--- config.mk ---
export PLATFORM = asap7
export DESIGN_NAME = oflow_buffer_fsm_read
export DESIGN_NICKNAME = d
export VERILOG_FILES = /design/src/rtl/oflow_buffer_fsm_read.sv
export SDC_FILE = /design/constraint.sdc
export NUM_CORES = 1
export LEC_CHECK = 0
export BUFFER_PORTS_ARGS = -buffer_cell BUFx3_ASAP7_75t_R
export CAP_MARGIN = 5
export CORE_UTILIZATION = 40
export CORNER = TC
export CTS_CLUSTER_DIAMETER = 8
export DETAILED_ROUTE_END_ITERATION = 10
export PLACE_DENSITY = 0.64
export SETUP_SLACK_MARGIN = 40.0
export SLEW_MARGIN = 10
export SYNTH_ARGS = -nofsm -noshare
export SYNTH_HDL_FRONTEND = slang
export SYNTH_SLANG_ARGS = --single-unit
--- constraint.sdc ---
# times in ps, capacitances in fF
create_clock -name clk -period 600 [get_ports clk]
set_input_delay 60 -clock clk [delete_from_list [all_inputs] [get_ports clk]]
set_output_delay 60 -clock clk [all_outputs]
set_load 0.5 [all_outputs]
--- src/rtl/oflow_buffer_fsm_read.sv ---
`default_nettype none
// ============================================================================
//  Module      : oflow_buffer_fsm_read
//  Description : Reads one set of history-buffer lines and hands them to the
//                PEs one line per read_new_line request.
//  Revision    : 1.0 - initial release
// ============================================================================
module oflow_buffer_fsm_read #(
    parameter int ADDR_W  = 8,
    parameter int DEPTH   = 200,
    parameter int LINES_W = 4
) (
    input  logic               clk,
    input  logic               reset,
    input  logic               start_read,
    input  logic               read_new_line,
    input  logic [ADDR_W-1:0]  base_addr,
    input  logic [LINES_W-1:0] num_lines,
    output logic               rd_en,
    output logic [ADDR_W-1:0]  rd_addr,
    output logic               line_valid,
    output logic               done_read,
    output logic               busy
);

    localparam logic [ADDR_W-1:0] c_last_addr = ADDR_W'(DEPTH - 1);

    typedef enum logic [1:0] {
        ST_IDLE      = 2'd0,
        ST_READ      = 2'd1,
        ST_WAIT_LINE = 2'd2,
        ST_DONE      = 2'd3
    } state_t;

    state_t               r_state;
    state_t               w_state_nxt;
    logic [LINES_W-1:0]   r_num_lines;
    logic [LINES_W-1:0]   w_num_lines_nxt;
    logic [LINES_W-1:0]   r_lines_done;
    logic [LINES_W-1:0]   w_lines_done_nxt;
    logic                 w_rd_en_nxt;
    logic [ADDR_W-1:0]    w_rd_addr_nxt;
    logic                 w_line_valid_nxt;
    logic                 w_done_read_nxt;
    logic                 w_busy_nxt;
    logic [ADDR_W-1:0]    w_addr_inc;

    // Buffer addresses run 0..DEPTH-1 and wrap rather than overflow the field.
    assign w_addr_inc = (rd_addr == c_last_addr) ? '0 : rd_addr + ADDR_W'(1);

    always_comb begin
        w_state_nxt      = r_state;
        w_num_lines_nxt  = r_num_lines;
        w_lines_done_nxt = r_lines_done;
        w_rd_en_nxt      = 1'b0;
        w_rd_addr_nxt    = rd_addr;
        w_line_valid_nxt = 1'b0;
        w_done_read_nxt  = 1'b0;

        case (r_state)
            ST_IDLE: begin
                if (start_read) begin
                    w_num_lines_nxt  = num_lines;
                    w_lines_done_nxt = '0;
                    if (num_lines != '0) begin
                        w_state_nxt   = ST_READ;
                        w_rd_en_nxt   = 1'b1;
                        w_rd_addr_nxt = base_addr;
                    end else begin
                        w_state_nxt     = ST_DONE;
                        w_done_read_nxt = 1'b1;
                    end
                end
            end
            ST_READ: begin
                // Memory returns data one cycle after the strobe.
                w_state_nxt      = ST_WAIT_LINE;
                w_line_valid_nxt = 1'b1;
                w_lines_done_nxt = r_lines_done + LINES_W'(1);
            end
            ST_WAIT_LINE: begin
                if (read_new_line) begin
                    if (r_lines_done < r_num_lines) begin
                        w_state_nxt   = ST_READ;
                        w_rd_en_nxt   = 1'b1;
                        w_rd_addr_nxt = w_addr_inc;
                    end else begin
                        w_state_nxt     = ST_DONE;
                        w_done_read_nxt = 1'b1;
                    end
                end
            end
            ST_DONE: begin
                w_state_nxt = ST_IDLE;
            end
            default: begin
                w_state_nxt = ST_IDLE;
            end
        endcase

        w_busy_nxt = (w_state_nxt != ST_IDLE);
    end

    always_ff @(posedge clk) begin
        if (reset) begin
            r_state      <= ST_IDLE;
            r_num_lines  <= '0;
            r_lines_done <= '0;
            rd_en        <= 1'b0;
            rd_addr      <= '0;
            line_valid   <= 1'b0;
            done_read    <= 1'b0;
            busy         <= 1'b0;
        end else begin
            r_state      <= w_state_nxt;
            r_num_lines  <= w_num_lines_nxt;
            r_lines_done <= w_lines_done_nxt;
            rd_en        <= w_rd_en_nxt;
            rd_addr      <= w_rd_addr_nxt;
            line_valid   <= w_line_valid_nxt;
            done_read    <= w_done_read_nxt;
            busy         <= w_busy_nxt;
        end
    end

endmodule
`default_nettype wire

; ---- Word-level counts from Yosys, hierarchy flattened
; Index checks and enable logic that the tools add are counted.
; Widths: inputs -> output; s select.
[totals]
mem_count = 0
output_inout_bits = 12
latch_bits = 0
mem_bits_ro = 0
elab_cells = 51
mem_bits_rw = 0
in_bits = 16
reg_bits = 22
[op_classes]
multipliers = 0
n_div = 0
n_eq_ne = 8
n_bitwise = 0
n_lt_le_gt_ge = 1
muxes = 24
n_reduce_logical = 8
add_sub_neg = 2
n_shift = 0
[op_table]
columns = operator, n
row1 = $mux 8, 5
row2 = $pmux 8 s2, 1
row3 = $mux 1, 9
row4 = $add 8x1->8 const B, 1
row5 = $eq 8x8->1 const B, 1
row6 = $mux 2, 4
row7 = $ne 2x2->1 const B, 4
row8 = $pmux 2 s4, 1
row9 = $pmux 4 s2, 1
row10 = $reduce_bool 2->1, 3
row11 = $reduce_and 5->1, 1
row12 = $add 4x1->4 const B, 1
row13 = $eq 2x2->1 const B, 2
row14 = $lt 4x4->1, 1
row15 = $mux 4, 1
row16 = $pmux 1 s2, 2
row17 = $reduce_and 2->1, 2
row18 = $reduce_bool 4->1, 1
row19 = $eq 2x1->1 const B, 1
row20 = $logic_not 2->1, 1

; ---- Longest topological paths before layout
; Gate-level depths: netlist (run 1).
[depth]
depth_word = 5
ltp_mapped = 8
mapped_depth_nobuf = 6

; ---- Worst setup path after synthesis (run 1)
; OpenSTA, ideal clock, no wires.
[synth_timing]
path_kind = reg-to-reg
from = register r_state[1]
to = register rd_addr[2]
required_time_ps = 579.8
stages_incl_launch_ff = 8
arrival_ps = 251.3
path_buffers = 2
synth_period_minus_slack_ps = 271.5
slack_ps = 328.5
cell_sequence = DFFHQNx1 BUFx6f NAND2x2 OR5x1 OA211x2 BUFx6f NAND2x1 OA211x2
[synth_between]
elab_chain_cells = 3
elab_cells_between_ends = 9
cone_classes = eq/ne (5) / mux (1) / reduce/logical (3)
[synth_lines]
columns = element, line
row1 = from (decl), 35  ; state_t r_state;
row2 = from (signal assigned), 115  ; r_state <= w_state_nxt;
row3 = $eq 2x2->1 / $logic_not 2->1 (equally long branches), 60  ; case (r_state)
row4 = $ne 2x2->1 (no line) / $reduce_bool 2->1 (equally long branches), -
row5 = $reduce_and 5->1 (no line), -
row6 = to (signal assigned), 119  ; rd_addr <= w_rd_addr_nxt;
row7 = to (decl), 20  ; output logic [ADDR_W-1:0] rd_addr,
; Parallel ways exist; a longest one is shown, timed or not.
; A chain may end at the register's enable or synchronous reset.

; ---- Worst setup path in the final report (run 1)
[layout_timing]
from = register r_state[0]
to = register rd_addr[5]
; The elaborated chain is that of the path after synthesis.

==> reports/results.ini, run 1 <==
[clocking]
worst_skew_pair.late_latency_ps=49
cts.clk_slew.worst_paths_ps=39
cts.repair.resized=0
number_of_buffers_added_to_fix_hold_violations_after_cts=0
cts-htree-levels=1
cts_sinks=22
post_cts_setup_buffer_count=0
clk_path_buf_depth=2
cts_buffers=3
clock_tree.root_cell=BUFx2_ASAP7_75t_R
tritoncts=built

[drt]
antenna_left=0
drcViolationCount=0
drt_iter0_drc=26
via_count=1425
avgRoutedWirePerCell_um=1.68
routed_via_density=6.25
first_pass_iters=2
routed_wl_um=383

[cells_and_area]
final_cell_area_um2=22.2
instances_no_fill=228
proportion_of_layout_cells_with_a_drive_suffix_above_1_pct=38.2
insertedDiodeCount=0
area_of_the_multi_input_gates_um2=10.5
number_of_filler_cells_placed_in_the_layout=239
regArea_um2=6.42
nets=195
synthToLayoutAreaGrowth_pct=17.8

[critical_path]
path_common_cell=OA211x2_ASAP7_75t_R
crit_family=simple AND/OR/NAND/NOR gates
worstSetupStartpointType=register
timing.critical_path.cells=NAND2x2, OR5x1, OA211x2, NAND2x1, OA211x2
critPathRequiredTime_ps=637
worst-path-buf-inv=0
critical_path_arrival_ps=351
crit_type=register to register
cp_endpoint_kind=register
critPathMaxFanout=13
crit_path_max_delay_cell_type=DFFHQNx1_ASAP7_75t_R
crit_path_max_cell_delay_ps=98

[yosys]
synth_nets=171
number_of_distinct_library_cell_variants_in_the_gate_level_netlist_after_synthesis=28
syn-instance-count=155
seq_area_frac_synth_pct=34.0
yosysWarnings=1
avgSynthCellArea_um2=0.122
synth_area_um2=18.9
synth.ff_latch_count=22
ys_async_sr_fraction_pct=0
ys_dominant_reg_cell=DFFHQNx1_ASAP7_75t_R

[timing]
fin_crit_sh_pct=52.3
min_period_ps=314
maxSlewViolCount=0
worst_slack_ps=286
setup_repair_after_global_routing_missed_its_margin=no
fmax_mhz=3190
maxSlewHeadroom_pct=66.6
worst_clock_skew_ps=4.09
timing.setup.tns_ps=0
setup_viol_count_final=0
hold_violations=0
worst_pin_slew_ps=107

[run_status]
run_status=completed

[floorplanning]
die-area_um2=78.6
die_x_um=8.87
coreArea_um2=45.9
top_level_ports=28
fp.dieH_um=8.87
num_rows=25
initial_cell_density_of_the_core_pct=41.1

[power]
static-leakage-power_uw=0.0186
vdd_ir_drop_max_uv=1050
fin_total_pwr_uw=108
cellPowerDensity_nw_per_um2=4860

[global_routing]
gr-usage-all-layers_pct=6.22
globalRouteOverflowTotal=0
grt_pass1_wl_um=629
number_of_global_route_vias_before_repair=1409
grt_start_max_net_pins=14

[place]
dpl_worst_slack_ps=290
place_area_um2=21.9
routabilityCongestion=0.481
number_of_instances_in_the_placed_design=224
port_buffers=27
detailed_place_hpwl_um=295

[hold_path]
hold_path_class=input pin to register

[job]
maxCapViolations=0

[cell usage in the layout, fill, tap and decap left out, types with 2 or more instances in the layout]
cell type             instances
AND2x2_ASAP7_75t_R            5
AND3x1_ASAP7_75t_R            4
AND4x1_ASAP7_75t_R            3
AO21x1_ASAP7_75t_R           14
AO32x1_ASAP7_75t_R            2
AOI211x1_ASAP7_75t_R          2
AOI21x1_ASAP7_75t_R           5
BUFx2_ASAP7_75t_R             3
BUFx3_ASAP7_75t_R            27
DFFHQNx1_ASAP7_75t_R         22
INVx1_ASAP7_75t_R            26
NAND2x1_ASAP7_75t_R          12
NOR2x1_ASAP7_75t_R            4
OA211x2_ASAP7_75t_R          11
OA21x2_ASAP7_75t_R            9
OR2x2_ASAP7_75t_R             4
OR3x1_ASAP7_75t_R             8
OR5x1_ASAP7_75t_R             3
XNOR2x2_ASAP7_75t_R           4
[through the flow]
step / util [%] / hold WS [ps]
4_1_cts: 48.4 / 30.5
3_3_place_gp: 47.7 / 69.0
5_1_grt: 48.4 / 29.8
2_1_floorplan: - / 63.1
6_report: 48.4 / 31.9
3_5_place_dp: 47.7 / 67.4
[state kept, by name (all words and copies together), names as in the netlist]
name and count:
done_read 1, r_num_lines 4, line_valid 1, r_lines_done 4, r_state 2, rd_en 1, busy 1, rd_addr 8
[kinds of logic (layout without fill, tap and decap cells)]
| family | count (synthesis) | after routing | synth area share (%) |
|---|---|---|---|
| compound gates | 48 | 48 | 28.9 |
| flops | 22 | 22 | 34.0 |
| simple gates | 46 | 46 | 22.6 |
| buf+inv | 34 | 57 | 10.3 |
| xor+xnor | 5 | 5 | 4.25 |
[metal layers]
metal  GRT usage, %  up-vias  wire length [um]
M1                -      577                 -
M2             14.2      746               150
M3             12.2       85               181
M4             1.85       17                34
M5             2.05        0                16
M6                0        0                 0
M7                0        -                 0
[power by group]
part | total (uW) | internal [uW] | leakage [uW] | switching [uW]
combinational | 32.3 | 17.8 | 0.0133 | 14.5
clock | 21.8 | 8.22 | 0.000341 | 13.6
sequential | 53.9 | 49.0 | 0.00493 | 4.90
[layout make-up]
class | instances | share of cell area (%)
Clock buffer | 4 | 1.51
Multi-Input combinational cell | 99 | 47.3
Timing Repair Buffer | 27 | 10.6
Tap cell | 50 | 6.56
Sequential cell | 22 | 28.9
Inverter | 26 | 5.12
[Yosys cell counts (all sizes together), types with 3 or more instances]
cell    count  area share [%]
XNOR2       4             3.4
AND3        4             1.9
DFFHQN     22              34
NAND2      13             6.3
AND2        5             2.3
OR2         4             1.9
AO21       14             6.5
OA21        9             4.9
NOR2        4             1.9
OR5         3             1.9
BUF         8             4.3
OA211      11             6.8
AND4        3             1.6
OR3         8             3.7
INV        26             6.0
AOI21       5             3.1
[worst register-to-register path: stages (launching register included)]
cell and delay (ps):
DFFHQNx1_ASAP7_75t_R 98, NAND2x2_ASAP7_75t_R 16, OR5x1_ASAP7_75t_R 55, OA211x2_ASAP7_75t_R 59, NAND2x1_ASAP7_75t_R 38, OA211x2_ASAP7_75t_R 37
[final timing paths]
path	startpoint	depth (start not counted)	end	slack [ps]
worst min-delay path	reset	2	r_lines_done[0]$_SDFFE_PP0P_	32
worst min register to register	rd_addr[4]$_SDFFE_PP0P_	1	rd_addr[4]$_SDFFE_PP0P_	67
worst max register to register	r_state[0]$_SDFF_PP0_	5	rd_addr[5]$_SDFFE_PP0P_	286
worst max-delay path	r_state[0]$_SDFF_PP0_	5	rd_addr[5]$_SDFFE_PP0P_	286
No activity file was read; power rests on OpenSTA's default activity.
==> inputs of run 2 (changes only) <==
--- a/config.mk
+++ b/config.mk
@@ -11,7 +11,7 @@
 export CORNER = TC
 export CTS_CLUSTER_DIAMETER = 8
 export DETAILED_ROUTE_END_ITERATION = 10
-export PLACE_DENSITY = 0.64
+export PLACE_DENSITY = 0.66
 export SETUP_SLACK_MARGIN = 40.0
 export SLEW_MARGIN = 10
 export SYNTH_ARGS = -nofsm -noshare
==> constraint.sdc (replaced) <==
# times in ps, capacitances in fF
create_clock -name clk -period 260 [get_ports clk]
set_input_delay 26 -clock clk [delete_from_list [all_inputs] [get_ports clk]]
set_output_delay 26 -clock clk [all_outputs]
set_load 0.5 [all_outputs]
==> run 2 against run 1 <==
  * The flow now finishes with violations (setup timing)
  * Via count increased by 14%
  * Sequential power increased by 120%
  * Total power increased to 2.6 times the previous value
  * Register-to-register slack got worse by 300 ps
  * Critical endpoint is now rd_addr[2]$_SDFFE_PP0P_
  * Largest cell class unchanged
==> reports/results.ini, run 2 (synthesis gave the netlist of run 1 again) <==
[run_status]
run_status=complete, but fails checks
violations=setup timing

[critical_path]
worst-path-buf-inv=1
crit_path_max_delay_cell_type=DFFHQNx1_ASAP7_75t_R
crit_type=register to register
critPathMaxFanout=9
cp_endpoint_kind=register
critical_path.reg2reg.endpoint=rd_addr[2]$_SDFFE_PP0P_
timing.critical_path.cells=XNOR2x2, AND2x2, AO32x1, OAI21x1, BUFx6f, AO21x1, OA211x2
crit_family=compound AO/OA/AOI/OAI gates
crit_path_max_cell_delay_ps=70
reg2reg_depth=7
crit_path_end=rd_addr[2]$_SDFFE_PP0P_
path_depth=7
critical_path.reg2reg.startpoint=r_lines_done[2]$_SDFFE_PP0P_
startpoint=r_lines_done[2]$_SDFFE_PP0P_
critical_path_arrival_ps=315
rrSetupSlack_ps=-17
worstSetupStartpointType=register
critPathRequiredTime_ps=298

[floorplanning]
num_rows=25
initial_cell_density_of_the_core_pct=41.1
die-area_um2=78.6
coreArea_um2=45.9
die_x_um=8.87
top_level_ports=28
fp.dieH_um=8.87

[cells_and_area]
max_flop_register=rd_addr
nets=237
top_regs=rd_addr x8, r_lines_done x4, r_num_lines x4
layout_commonest_cell=BUFx3_ASAP7_75t_R
synthToLayoutAreaGrowth_pct=40.2
instances_no_fill=270
proportion_of_layout_cells_with_a_drive_suffix_above_1_pct=52.3
insertedDiodeCount=0
number_of_filler_cells_placed_in_the_layout=270
largest_reg_flops=8
layout.cells.most_common_list=62 x BUFx3_ASAP7_75t_R, 24 x INVx1_ASAP7_75t_R, 22 x DFFHQNx1_ASAP7_75t_R

[drt]
routed_wl_um=433
antenna_left=0
routed_via_density=6.02
first_pass_iters=3
avgRoutedWirePerCell_um=1.60
drcViolationCount=0
via_count=1625
drt_iter0_drc=8

[place]
number_of_instances_in_the_placed_design=255
detailed_place_hpwl_um=324
port_buffers=27
routabilityCongestion=0.498

[power]
p_switching_uw=84.2
clock_power_share_pct=18.1
intPower_uw=196
fin_total_pwr_uw=280
comb_power_share_pct=39.2
static-leakage-power_uw=0.0261
cellPowerDensity_nw_per_um2=10600
vdd_ir_drop_max_uv=2410
seqPwrFrac_pct=42.7
switching_share_pct=30.1

[clocking]
cts-htree-levels=1
cts_buffers=3
clk_path_buf_depth=2
clock_tree.root_cell=BUFx2_ASAP7_75t_R
worst_skew_pair.late_latency_ps=49
tritoncts=built
cts_sinks=22
cts.clk_slew.worst_paths_ps=39

[timing]
worst_slack_ps=-16.6
fin_crit_sh_pct=106
setup_viol_count_final=9
maxSlewHeadroom_pct=82.8
worst_clock_skew_ps=3.69
worst_pin_slew_ps=55.1
setup_repair_after_global_routing_missed_its_margin=yes
maxSlewViolCount=0
min_period_ps=277
fmax_mhz=3620
timing.setup.tns_ps=-66.0
hold_violations=0

[global_routing]
number_of_global_route_vias_before_repair=1623
grt_pass1_wl_um=714
gr-usage-all-layers_pct=7.18
grt_start_max_net_pins=13
globalRouteOverflowTotal=0

[hold_path]
hold_path_class=input pin to register

[job]
maxCapViolations=0

run 2: cell types whose count changed in the layout (fill, tap and decap cells not counted), sizes merged:
| cell | change |
|---|---|
| BUF | +41 |
| OA211 | +1 |
run 2: area by class of cell:
cell class,instances,area [um2],share of cell area (%)
flip-flops and latches,22,6.42,24.3
inverters,26,1.21,4.58
clock buffers,4,0.335,1.27
repair buffers,68,6.23,23.5
multi-input cells,100,10.8,40.8
well taps,50,1.46,5.51
run 2: metrics by stage:
stage	utilization, %	hold slack [ps]	area, um2	setup slack [ps]
6_report	57.6	2.86	26.4	-16.6
5_1_grt	57.6	0.0287	26.4	-24.8
4_1_cts	57.0	1.74	26.2	-17.8
3_5_place_dp	53.8	57.5	24.7	-14.3
3_3_place_gp	53.8	56.1	24.7	-12.1
2_1_floorplan	-	41.3	19.0	-4.73
run 2: repair_timing:
| action | 4_1_cts | 5_1_grt |
|---|---|---|
| setup buffers | 7 | 2 |
| pin swaps | 7 | 0 |
| resized for setup | 6 | 1 |
| endpoints found under the hold margin | 6 | 0 |
| setup endpoints to repair | 16 | 16 |
| hold buffers | 1 | 0 |
| gates cloned | 1 | 0 |
run 2: how the worst min path moves through the flow:
| stage | start | end | slack [ps] | cells past startpoint |
|---|---|---|---|---|
| floorplan | reset | rd_addr[6]$_SDFFE_PP0P_ | 41 | 2 |
| global placement | reset | r_lines_done[3]$_SDFFE_PP0P_ | 56 | 2 |
| detailed placement | reset | r_lines_done[3]$_SDFFE_PP0P_ | 58 | 2 |
| CTS | num_lines[3] | r_num_lines[3]$_SDFFE_PP0P_ | 2 | 2 |
| global route | num_lines[3] | r_num_lines[3]$_SDFFE_PP0P_ | 0.03 | 2 |
| finish | num_lines[3] | r_num_lines[3]$_SDFFE_PP0P_ | 3 | 2 |
run 2: power groups by stage:
stage                     logic [uW]  clock network (uW)  registers [uW]
after global placement          98.0                   0             124
after global routing             115                54.0             120
after CTS                        108                51.2             120
after floorplan                 62.4                   0             125
after detailed placement        98.9                   0             124
final                            110                50.7             120
run 2: layer usage:
metal  track usage (%)  vias up  wire, um
M1                   -      664         -
M2                15.1      852       165
M3                15.0       91       215
M4                2.11       18        35
M5                2.55        0        17
M6                   0        0         0
M7                   0        -         0
run 2: worst reg2reg max path, delay by kind of cell (launching register included):
family                 cells  stage delay, ps
XOR/XNOR                   1              41
AO/OA/AOI/OAI              4             107
flip-flops                 1              70
AND/OR/NAND/NOR            1              18
buffers and inverters      1              30
